`config.mk`:
```
export PLATFORM = ihp-sg13g2
export DESIGN_NAME = bin_pixel_packer
export DESIGN_NICKNAME = d
export VERILOG_FILES = /design/src/rtl/bin_pixel_packer.sv
export SDC_FILE = /design/constraint.sdc
export NUM_CORES = 1
export LEC_CHECK = 0
export BUFFER_PORTS_ARGS = -buffer_cell sg13g2_buf_1
export CORE_MARGIN = 20
export CORE_UTILIZATION = 35
export DETAILED_ROUTE_END_ITERATION = 10
export HOLD_SLACK_MARGIN = 0.03
export PLACE_DENSITY = 0.6
export REMOVE_ABC_BUFFERS = 1
export SETUP_SLACK_MARGIN = 0.5
export SLEW_MARGIN = 30
export SYNTH_ARGS = -nofsm -noshare
export SYNTH_HDL_FRONTEND = slang
export SYNTH_SLANG_ARGS = --single-unit
```
`constraint.sdc`:
```
create_clock -name iCLK -period 1.5 [get_ports iCLK]
set_clock_uncertainty 0.2 [all_clocks]
set_input_delay 0.075 -clock iCLK [delete_from_list [all_inputs] [get_ports iCLK]]
set_output_delay 0.075 -clock iCLK [all_outputs]
set_load 0.01 [all_outputs]
```
`src/rtl/bin_pixel_packer.sv`:
```
// bin_pixel_packer: thresholds camera pixels to 1 bit and packs WORD_W of them per output word, frame-gated
module bin_pixel_packer #(
    parameter int WORD_W      = 16,
    parameter int FRAME_WORDS = 19200
) (
    input  logic              iCLK,
    input  logic              iRST,
    input  logic              iEN,
    input  logic [11:0]       iDATA,
    input  logic              iDVAL,
    input  logic              iFVAL,
    input  logic [9:0]        iThreshold,
    output logic [WORD_W-1:0] oDATA,
    output logic              oDVAL,
    output logic [15:0]       oWord_Cont,
    output logic              oFrame_Done,
    output logic              oOverflow,
    output logic              oBusy
);
    localparam int CW = WORD_W > 1 ? $clog2(WORD_W) : 1;
    typedef enum logic [1:0] {IDLE, ARMED, ACTIVE, FLUSH} state_t;
    state_t state, state_n;
    logic fval_d, rise, fall, clr, acc, full, pix;
    logic dval_n, fd_n, ovf_b, ovf_n;
    logic [CW-1:0] bit_cnt, cnt_b, cnt_n;
    logic [WORD_W-1:0] sr, sr_b, sr_n, data_n;
    logic [15:0] wc_b, wc_n;
    assign pix = iDATA[11:2] >= iThreshold;
    assign rise = iFVAL & ~fval_d;
    assign fall = ~iFVAL & fval_d;
    assign oBusy = state != IDLE;
    // state register
    always_ff @(posedge iCLK or posedge iRST)
        if (iRST) state <= IDLE;
        else state <= state_n;
    // datapath and output registers; a frame start clears the per-frame state through the *_b terms
    always_ff @(posedge iCLK or posedge iRST)
        if (iRST) begin
            fval_d      <= 1'b0;
            bit_cnt     <= '0;
            sr          <= '0;
            oDATA       <= '0;
            oDVAL       <= 1'b0;
            oWord_Cont  <= '0;
            oFrame_Done <= 1'b0;
            oOverflow   <= 1'b0;
        end else begin
            fval_d      <= iFVAL;
            bit_cnt     <= cnt_n;
            sr          <= sr_n;
            oDATA       <= data_n;
            oDVAL       <= dval_n;
            oWord_Cont  <= wc_n;
            oFrame_Done <= fd_n;
            oOverflow   <= ovf_n;
        end
    // next state, pixel accept/pack, word emission and saturation
    always_comb begin
        state_n = state;
        clr     = (state == ARMED) && rise;
        cnt_b   = clr ? '0 : bit_cnt;
        sr_b    = clr ? '0 : sr;
        wc_b    = clr ? '0 : oWord_Cont;
        ovf_b   = clr ? 1'b0 : oOverflow;
        full    = wc_b == 16'(FRAME_WORDS);
        acc     = ((state == ACTIVE) || clr) && iDVAL;
        cnt_n   = cnt_b;
        sr_n    = sr_b;
        data_n  = oDATA;
        dval_n  = 1'b0;
        wc_n    = wc_b;
        ovf_n   = ovf_b;
        fd_n    = 1'b0;
        if (acc) begin
            sr_n[cnt_b] = pix;
            cnt_n = cnt_b + CW'(1);
            if (cnt_b == CW'(WORD_W - 1)) begin
                cnt_n  = '0;
                data_n = full ? oDATA : sr_n;
                dval_n = !full;
                wc_n   = full ? wc_b : wc_b + 16'd1;
                ovf_n  = ovf_b | full;
                sr_n   = '0;
            end
        end
        case (state)
            IDLE:   state_n = iEN ? ARMED : IDLE;
            ARMED:  state_n = rise ? ACTIVE : ARMED;
            ACTIVE: if (fall) begin
                state_n = cnt_n != '0 ? FLUSH : IDLE;
                fd_n    = cnt_n == '0;
            end
            FLUSH: begin
                state_n = IDLE;
                fd_n    = 1'b1;
                dval_n  = !full;
                data_n  = full ? oDATA : sr;
                wc_n    = full ? wc_b : wc_b + 16'd1;
                ovf_n   = ovf_b | full;
                cnt_n   = '0;
                sr_n    = '0;
            end
            default: state_n = IDLE;
        endcase
    end
endmodule
```
==> qor.csv, run 1 <==
metric,value,unit
status,"finished, violations left",
violations,"negative hold slack, max-fanout violations",
worstSetupStartpoint,oWord_Cont[7],
crit_path_frequent_cell,nor4_2,
path_class,flip-flop to flip-flop,
worst_pin_slew,0.261,ns
timing_hold_violations_final,2,
grt_pass1_vias,2937,
hold_slack,-0.0381,ns
grt_pass1_wl,17900,µm
htree_num_levels,4,
metal3_length,5110,µm
grt_use_total,5.86,%
cp_cell_sequence,"nor4_2, nand3_1, nor4_2, a21oi_2, buf_8, buf_16, mux2_1",
ys_types,31,
synth.area.mux_share,3.96,%
finalCritPeriodShare,93.5,%
metal4_length,216,µm
syn_area,5500,µm²
final_common_cell,buf_1,
syn_inst,332,
max_stage_delay,0.20,ns
antenna_found_initial,0,
drt_iter0_markers,121,
antenna_cells,0,
nWellTaps,0,
path_max_fanout,7,
hold_start,iDVAL,
critPathArrivalTime,1.42,ns
nNetsFinal,516,
drt_wl_total,11600,µm
max-cap-violations,0,
place.gp.congestion,0.560,
max_freq,713,MHz
hold_path.class,input port to flip-flop,
r2r_start,oWord_Cont[7],
yosys_warnings,1,
synthXorXnorAreaFrac,4.75,%
cts_buffer_depth,2,
peakVddDrop,0.00949,V
cts_tree,built,
cts_buffers,17,
maxSlewViolCount,0,
hpwl,8410,µm
cp.required,1.52,ns
final_util,51.1,%
path_depth,7,
final_cell_mix,"buf_1 (86), o21ai_1 (50), dfrbpq_1 (41)",
startpoint_type,flip-flop,
ys_ff_latch,58,
critPathTopFamily,simple AND/OR/NAND/NOR gates,
whs_path_depth,6,
min_period,1.40,ns
ys_seq_area_share,51.7,%
avgViaCountPerCell,5.73,
cts-root-buf,buf_4,
start_util,36.4,%
power_density,712,nW/µm²
postRouteAntennaNets,0,
synth-simple-area-share,21.9,%
endpoint_kind,flip-flop,
yosysTopAreaCell,dfrbpq_1,
die_h,165,µm
clock-sinks,58,
fin_setup_tns,0,ns
grt_max_degree,17,
wl_metal2,6250,µm
dr.max_layer_used,Metal4,
synth_top_area_share,51.7,%
die_area,27300,µm²
io_buffers,60,
synth_comb_area_leader,simple AND/OR/NAND/NOR gates,
num-fill-cells,868,
vias,2825,
yosys-top-cells-area,"dfrbpq_1 (52%), o21ai_1 (8.3%), nor2_1 (4.8%)",
drv_fanout,1,
clk_pin_slew,0.03,ns
rsz0062_at_grt,yes,
reg2reg_depth,7,
area_delta_synth_final,40.3,%
path_buf_inv,2,
maxSlewHeadroom,89.6,%
clkLatencyLatePin,0.33,ns
drc_errors,0,
setup_viol,0,
cp_slowest_cell,dfrbpq_2,
avgSynthCellArea,16.6,µm²
drive_above_1_share,28.2,%
die_x,165,µm
first_pass_iters,4,
total_leakage_power,516,nW
post_drt_wl_per_cell,23.5,µm
core,15100,µm²
overflow,0,
ios,63,
rows,32,
synth_compound_area_share,13.9,%
-- cells in the mapped netlist --
cell type,number
buf_2,3
and4_1,2
dfrbpq_1,58
a21o_1,1
nor2_1,36
a21oi_2,2
inv_1,16
nand3_1,10
nor2b_2,1
a22oi_1,4
xnor2_1,5
a221oi_1,3
nor3_1,4
nor4_1,2
xor2_1,13
nand2b_2,1
a21oi_1,20
or4_1,2
nor4_2,2
nor2b_1,17
buf_8,1
and2_1,3
mux2_1,12
nand4_1,12
o21ai_1,50
and3_1,3
buf_1,10
or2_1,1
nand2b_1,13
nand2_1,24
nand3b_1,1
-- final cells by class --
type / instances / area [µm²] / share of cell area [%]
clock buffer: 17 / 392 / 5.08
clock inverter: 6 / 32.7 / 0.423
inverter: 16 / 87.1 / 1.13
multi-input combinational: 244 / 2630 / 34.0
sequential: 58 / 2870 / 37.2
timing repair buffer: 152 / 1700 / 22.1
-- logic make-up after synthesis --
kind of cell / Yosys count
buffers and inverters: 30
AND/OR/NAND/NOR: 134
AO/OA/AOI/OAI: 80
XOR/XNOR: 18
flip-flops: 58
multiplexers: 12
-- routing by layer --
layer   track usage, %  vias to the layer above
Metal1               -                     1518
Metal2            14.3                     1265
Metal3            9.61                       42
Metal4               0                        0
Metal5               0                        -
-- report_power, final --
group          switching (W)  internal (W)
clock               0.000449      0.000814
combinational       0.000812      0.000935
sequential         0.0000932       0.00239
-- worst register-to-register path: stages, from the launching register on --
cell      delay (ns)
dfrbpq_2        0.20
nor4_2          0.15
nand3_1         0.11
nor4_2          0.20
a21oi_2         0.11
buf_8           0.11
buf_16          0.08
mux2_1          0.12
-- path summary, 6_finish.rpt --
path,endpoint,slack [ns]
worst min register to register,oOverflow,0.09
max in group asynchronous,sr[8],0.56
worst max-delay path,oDATA[13],0.1
worst max register to register,oDATA[13],0.1
worst min-delay path,sr[14],-0.04
min in group asynchronous,oWord_Cont[8],0.18
-- state kept, by name, summed over array words and instances (netlist names) --
| name | count |
|---|---|
| sr | 16 |
| oOverflow | 1 |
| fval_d | 1 |
| oWord_Cont | 16 |
| oDVAL | 1 |
| oFrame_Done | 1 |
| state | 2 |
| oDATA | 16 |
| bit_cnt | 4 |
-- timing repair --
| item | in CTS | in global routing |
|---|---|---|
| setup endpoints to repair | 62 | 103 |
| hold buffers | 3 | 1 |
| endpoints found under the hold margin | 19 | 8 |
| gates resized for setup | 74 | 58 |
| cloned | 0 | 0 |
| pin swaps | 22 | 42 |
| setup buffers | 17 | 14 |
-- per-stage QoR --
stage	std cells	total power (W)	area, µm²	worst slack (ns)
after floorplan	318	0.00315	5370	-0.467
after global placement	435	0.00361	6260	0.0508
after detailed placement	435	0.00363	6260	0.0149
after CTS	478	0.00528	7270	0.140
after global routing	493	0.00575	7710	0.0384
final	493	0.00549	7710	0.0971
(Power assumes the default switching activity.)
==> run 2, diff against run 1 <==
--- a/config.mk
+++ b/config.mk
@@ -5,12 +5,14 @@
 export SDC_FILE = /design/constraint.sdc
 export NUM_CORES = 1
 export LEC_CHECK = 0
+export ABC_AREA = 1
 export BUFFER_PORTS_ARGS = -buffer_cell sg13g2_buf_1
 export CORE_MARGIN = 20
 export CORE_UTILIZATION = 35
 export DETAILED_ROUTE_END_ITERATION = 10
 export HOLD_SLACK_MARGIN = 0.03
 export PLACE_DENSITY = 0.6
+export RECOVER_POWER = 50
 export REMOVE_ABC_BUFFERS = 1
 export SETUP_SLACK_MARGIN = 0.5
 export SLEW_MARGIN = 30
==> qor.csv, run 2 <==
metric,value,unit,change
status,"finished, violations left",,unchanged
violations,"negative hold slack, max-fanout violations, negative setup slack",,"was negative hold slack, max-fanout violations"
hold_buffers,5,,was 3
netlist_top_cells_count,"inv_1 (73), dfrbpq_1 (58), o21ai_1 (55)",,"was dfrbpq_1 (58), o21ai_1 (50), nor2_1 (36)"
start_util,35.9,%,was 36.4%
synth_most_common_cell,inv_1,,was dfrbpq_1
final_cell_mix,"buf_1 (158), inv_1 (71), o21ai_1 (55)",,"was buf_1 (86), o21ai_1 (50), dfrbpq_1 (41)"
worst_slack,-0.535,ns,was 0.0971 ns
critPathArrivalTime,2.05,ns,was 1.42 ns
drc_errors,0,,unchanged
vias,3473,,was 2825
die_h,168,µm,was 165 µm
overflow,0,,unchanged
ios,63,,unchanged
nWellTaps,0,,unchanged
grt_pass1_vias,3504,,was 2937
place.gp.congestion,0.504,,was 0.560
setup_viol,54,,was 0
finalCritPeriodShare,136,%,was 93.5%
io_buffers,60,,unchanged
grt_max_degree,17,,unchanged
clkLatencyLatePin,0.33,ns,about the same
max_freq,491,MHz,was 713 MHz
postRouteAntennaNets,0,,unchanged
avgSynthCellArea,14.1,µm²,was 16.6 µm²
hold_path.class,input port to flip-flop,,unchanged
htree_num_levels,4,,unchanged
rows,33,,was 32
antenna_cells,0,,unchanged
drv_fanout,1,,unchanged
max_stage_delay,0.20,ns,about the same
timing_hold_violations_final,3,,was 2
ys_ff_latch,58,,unchanged
cp.required,1.51,ns,was 1.52 ns
rsz0062_at_grt,yes,,unchanged
cts_buffer_depth,2,,unchanged
hpwl,9570,µm,was 8410 µm
die_x,168,µm,was 165 µm
ys_seq_area_share,49.9,%,was 51.7%
crit_path_frequent_cell,buf_1,,was nor4_2
max-cap-violations,0,,unchanged
r2r_start,state[0],,was oWord_Cont[7]
worstSetupStartpoint,state[0],,was oWord_Cont[7]
grt_pass1_wl,21400,µm,was 17900 µm
endpoint_kind,flip-flop,,unchanged
final_common_cell,buf_1,,unchanged
maxSlewViolCount,0,,unchanged
top_regs,"oDATA (16), oWord_Cont (16), sr (16)",,unchanged
core,15900,µm²,was 15100 µm²
total_power,0.00576,W,was 0.00549 W
syn_area,5690,µm²,was 5500 µm²
path_max_fanout,4,,was 7
first_pass_iters,4,,unchanged
drt_wl_total,13900,µm,was 11600 µm
die_area,28100,µm²,was 27300 µm²
cts-root-buf,buf_4,,unchanged
yosys_warnings,1,,unchanged
post_drt_wl_per_cell,21.8,µm,was 23.5 µm
yosys-top-cells-area,"dfrbpq_1 (50%), o21ai_1 (8.8%), inv_1 (7.0%)",,"was dfrbpq_1 (52%), o21ai_1 (8.3%), nor2_1 (4.8%)"
syn_inst,405,,was 332
ys_types,23,,was 31
ys.flop_type,dfrbpq_1,,unchanged
avgViaCountPerCell,5.44,,was 5.73
layout.cells.non_filler,638,,was 493
power_density,687,nW/µm²,was 712 nW/µm²
synth_top_area_share,49.9,%,was 51.7%
nNetsFinal,661,,was 516
hold_slack,-0.0330,ns,was -0.0381 ns
drive_above_1_share,22.3,%,was 28.2%
grt_use_total,6.70,%,was 5.86%
startpoint_type,flip-flop,,unchanged
yosysTopAreaCell,dfrbpq_1,,unchanged
clk_pin_slew,0.03,ns,about the same
drt_iter0_markers,222,,was 121
min_period,2.04,ns,was 1.40 ns
maxSlewHeadroom,90.4,%,was 89.6%
path_class,flip-flop to flip-flop,,unchanged
dp.cells,556,,was 435
worst_pin_slew,0.240,ns,was 0.261 ns
antenna_found_initial,0,,unchanged
total_leakage_power,524,nW,was 516 nW
cp_cell_sequence,"inv_4, nor2_2, nand2_2, nand3_1, buf_1, nor2_2, nand2_2, nand2_2, nand4_1, nor3_2, nand3_1, buf_1, buf_1, buf_1, buf_1, buf_2, nor2_2, buf_1, a21oi_1",,"was nor4_2, nand3_1, nor4_2, a21oi_2, buf_8, buf_16, mux2_1"
hold_start,iDVAL,,unchanged
peakVddDrop,0.0130,V,was 0.00949 V
cp_slowest_cell,dfrbpq_2,,unchanged
area_delta_synth_final,47.2,%,was 40.3%
final_util,52.8,%,was 51.1%
cts_buffers,17,,unchanged
clock-sinks,58,,unchanged
cts_tree,built,,unchanged
[run 2: final timing paths]
| kind | slack, ns | to | depth (start not counted) |
|---|---|---|---|
| worst max-delay path | -0.54 | oWord_Cont[7] | 19 |
| worst min-delay path | -0.03 | sr[15] | 7 |
| worst max register to register | -0.54 | oWord_Cont[7] | 19 |
| worst min register to register | 0.09 | oDATA[0] | 2 |
| max in group asynchronous | 0.39 | oDATA[15] | 5 |
| min in group asynchronous | 0.07 | oDATA[8] | 3 |
[run 2: where the power goes]
| group | internal (W) | switching (W) |
|---|---|---|
| Combinational | 0.000834 | 0.000970 |
| Sequential | 0.00257 | 0.000101 |
| Clock | 0.000814 | 0.000468 |
| Total | 0.00422 | 0.00154 |
[run 2: area by class of cell]
type | count | area (µm²)
Sequential cell | 58 | 2850
Multi-Input combinational cell | 258 | 2490
Clock buffer | 17 | 392
Inverter | 75 | 445
Clock inverter | 6 | 32.7
Fill cell | 905 | 7490
Timing Repair Buffer | 224 | 2160
[run 2: worst max-delay path: cells and delay by family (launching register included)]
family	cells	cell delay, ns
simple gates	10	0.87
buf+inv	8	0.64
flops	1	0.20
compound gates	1	0.03
[run 2: through the flow]
step                      cell area (µm²)  hold slack, ns  setup slack (ns)  setup TNS (ns)
after floorplan                      5590         -0.0928            -0.797          -23.46
after global placement               6890         -0.0197            -0.292           -8.68
after detailed placement             6890         -0.0199            -0.406          -12.74
after CTS                            8040         -0.0580            -0.383           -9.68
after global routing                 8380         -0.0294            -0.689          -22.89
final                                8380         -0.0330            -0.535          -15.59
[run 2: layer usage]
layer   wire length, µm  part of all wire [%]  GRT usage [%]
Metal5                0                     0              0
Metal4              373                   2.7              0
Metal3             5670                    41           10.0
Metal2             7840                    56           17.7
[run 2: logic make-up (layout without fill, tap and decap cells)]
| family | Yosys count | in the layout | share of synthesized area [%] |
|---|---|---|---|
| xor gates and xnor gates | 6 | 6 | 1.53 |
| AOI/OAI and AO/OA | 106 | 106 | 18.0 |
| and+or+nand+nor | 146 | 146 | 21.5 |
| buffers and inverters | 89 | 322 | 9.02 |
| DFF | 58 | 58 | 49.9 |
[run 2: what timing repair did]
item	in CTS	in global routing
endpoints found under the setup margin	65	98
setup buffers	42	12
resized for setup	82	47
cloned	0	0
pin swaps	32	23
hold endpoints to repair	12	3
==> run 3, diff against run 2 <==
--- a/config.mk
+++ b/config.mk
@@ -19,3 +19,4 @@
 export SYNTH_ARGS = -nofsm -noshare
 export SYNTH_HDL_FRONTEND = slang
 export SYNTH_SLANG_ARGS = --single-unit
+export TNS_END_PERCENT = 10
==> qor.csv, run 3 (synthesis gave the netlist of run 2 again) <==
metric,value,unit,change
finalCritPeriodShare,134,%,was 136%
core,15900,µm²,unchanged
hold_slack,-0.0320,ns,was -0.0330 ns
drt_wl_total,13400,µm,was 13900 µm
grt.busiest_layer,Metal2,,unchanged
antenna_cells,0,,unchanged
design_area,8160,µm²,was 8380 µm²
violations,"negative hold slack, max-fanout violations, negative setup slack",,unchanged
total_leakage_power,533,nW,was 524 nW
drc_errors,0,,unchanged
whs_path_depth,7,,unchanged
critPathArrivalTime,2.03,ns,was 2.05 ns
hpwl,9570,µm,unchanged
num-fill-cells,924,,was 905
place.gp.congestion,0.504,,unchanged
metal3_usage,9.99,%,was 10.0%
reg2reg_to,oWord_Cont[15],,was oWord_Cont[7]
worst_slack,-0.513,ns,was -0.535 ns
area_delta_synth_final,43.4,%,was 47.2%
hold_start,iDVAL,,unchanged
grt_max_degree,17,,unchanged
post_drt_wl_per_cell,21.8,µm,about the same
fin_setup_tns,-13.45,ns,was -15.59 ns
clock-sinks,58,,unchanged
overflow,0,,unchanged
drive_above_1_share,19.9,%,was 22.3%
nWellTaps,0,,unchanged
r2r_start,state[0],,unchanged
top_regs,"oDATA (16), oWord_Cont (16), sr (16)",,unchanged
drv_fanout,1,,unchanged
cts_buffers,17,,unchanged
avgViaCountPerCell,5.51,,was 5.44
timing_hold_violations_final,1,,was 3
rows,33,,unchanged
startpoint_type,input port,,was flip-flop
peakVddDrop,0.00491,V,was 0.0130 V
antenna_found_initial,0,,unchanged
grt_pass1_vias,3441,,was 3504
power_density,686,nW/µm²,was 687 nW/µm²
cp.required,1.52,ns,was 1.51 ns
maxSlewViolCount,0,,unchanged
setup_viol,52,,was 54
grtUsagemetal4,0,%,unchanged
first_pass_iters,4,,unchanged
max_freq,497,MHz,was 491 MHz
nNetsFinal,640,,was 661
maxSlewHeadroom,90.7,%,was 90.4%
min_period,2.01,ns,was 2.04 ns
rsz0062_at_grt,yes,,unchanged
status,"finished, violations left",,unchanged
io_buffers,60,,unchanged
worst_pin_slew,0.234,ns,was 0.240 ns
use_metal2,17.1,%,was 17.7%
post-place-ws,-0.406,ns,unchanged
cts_buffer_depth,2,,unchanged
cts_tree,built,,unchanged
final_common_cell,buf_1,,unchanged
die_h,168,µm,unchanged
htree_num_levels,4,,unchanged
start_util,35.9,%,unchanged
reg2reg_depth,17,,was 19
die_x,168,µm,unchanged
cts-root-buf,buf_4,,unchanged
place_area,6890,µm²,unchanged
hold_path.class,input port to flip-flop,,unchanged
path_class,input port to flip-flop,,was flip-flop to flip-flop
vias,3397,,was 3473
postRouteAntennaNets,0,,unchanged
max-cap-violations,0,,unchanged
grt_pass1_wl,21000,µm,was 21400 µm
final_cell_mix,"buf_1 (144), inv_1 (74), o21ai_1 (55)",,"was buf_1 (158), inv_1 (71), o21ai_1 (55)"
clk_pin_slew,0.03,ns,about the same
clkLatencyLatePin,0.33,ns,about the same
hold_buffers,5,,unchanged
min_to,sr[15],,unchanged
path_max_fanout,4,,unchanged
ios,63,,unchanged
die_area,28100,µm²,unchanged
ff2ff_setup_slack,-0.51,ns,was -0.54 ns
grt_use_total,6.56,%,was 6.70%
drt_iter0_markers,185,,was 222
endpoint_kind,flip-flop,,unchanged
## run 3: worst max-delay path by stage
stage                     startpoint             end  depth (start not counted)
after floorplan             state[0]  oWord_Cont[15]                         13
after global placement      state[0]  oWord_Cont[15]                         15
after detailed placement    state[0]  oWord_Cont[15]                         15
after CTS                   state[0]  oWord_Cont[15]                         15
after global routing        state[0]  oWord_Cont[15]                         16
final                          iFVAL  oWord_Cont[15]                         19
## run 3: repair_timing
item / in CTS / in global routing
endpoints found under the setup margin: 65 / 99
endpoints found under the hold margin: 12 / 1
pin swaps: 30 / 17
gates resized for setup: 70 / 38
setup buffers: 26 / 7
## run 3: routing by layer
layer / up-vias / wire length (µm)
Metal5: - / 0
Metal4: 0 / 469
Metal3: 96 / 5610
Metal2: 1515 / 7360
Metal1: 1786 / -
## run 3: worst max-delay path, cell delays in order
cell and delay [ns]:
buf_1 0.05, dlygate4sd3_1 0.39, inv_2 0.04, nor2_1 0.04, nand2_2 0.05, nand3_1 0.11, buf_1 0.11, nor2_2 0.08
nand2_2 0.07, nand2_2 0.04, nand4_1 0.14, nor3_2 0.12, nand3_1 0.14, nor3_2 0.11, nand3_1 0.17, nor2_1 0.13
nand3_1 0.09, nand2_1 0.05, nand2_1 0.04
## run 3: layout make-up
type	instances	area, µm²	share of cell area, %
Clock inverter	6	32.7	0.400
Multi-Input combinational cell	258	2460	30.2
Inverter	75	435	5.33
Clock buffer	17	392	4.80
Timing Repair Buffer	203	1990	24.4
Sequential cell	58	2850	34.9
## run 3: stage by stage
step | utilization (%) | std cells | power, W
final | 51.4 | 617 | 0.00560
after CTS | 49.6 | 610 | 0.00558
after floorplan | - | 391 | 0.00336
after global routing | 51.4 | 617 | 0.00592
after detailed placement | 43.4 | 556 | 0.00408
after global placement | 43.4 | 556 | 0.00405
## run 3: power by group
part,switching [W],internal (W)
sequential,0.0000946,0.00257
clock,0.000466,0.000814
combinational,0.000915,0.000736
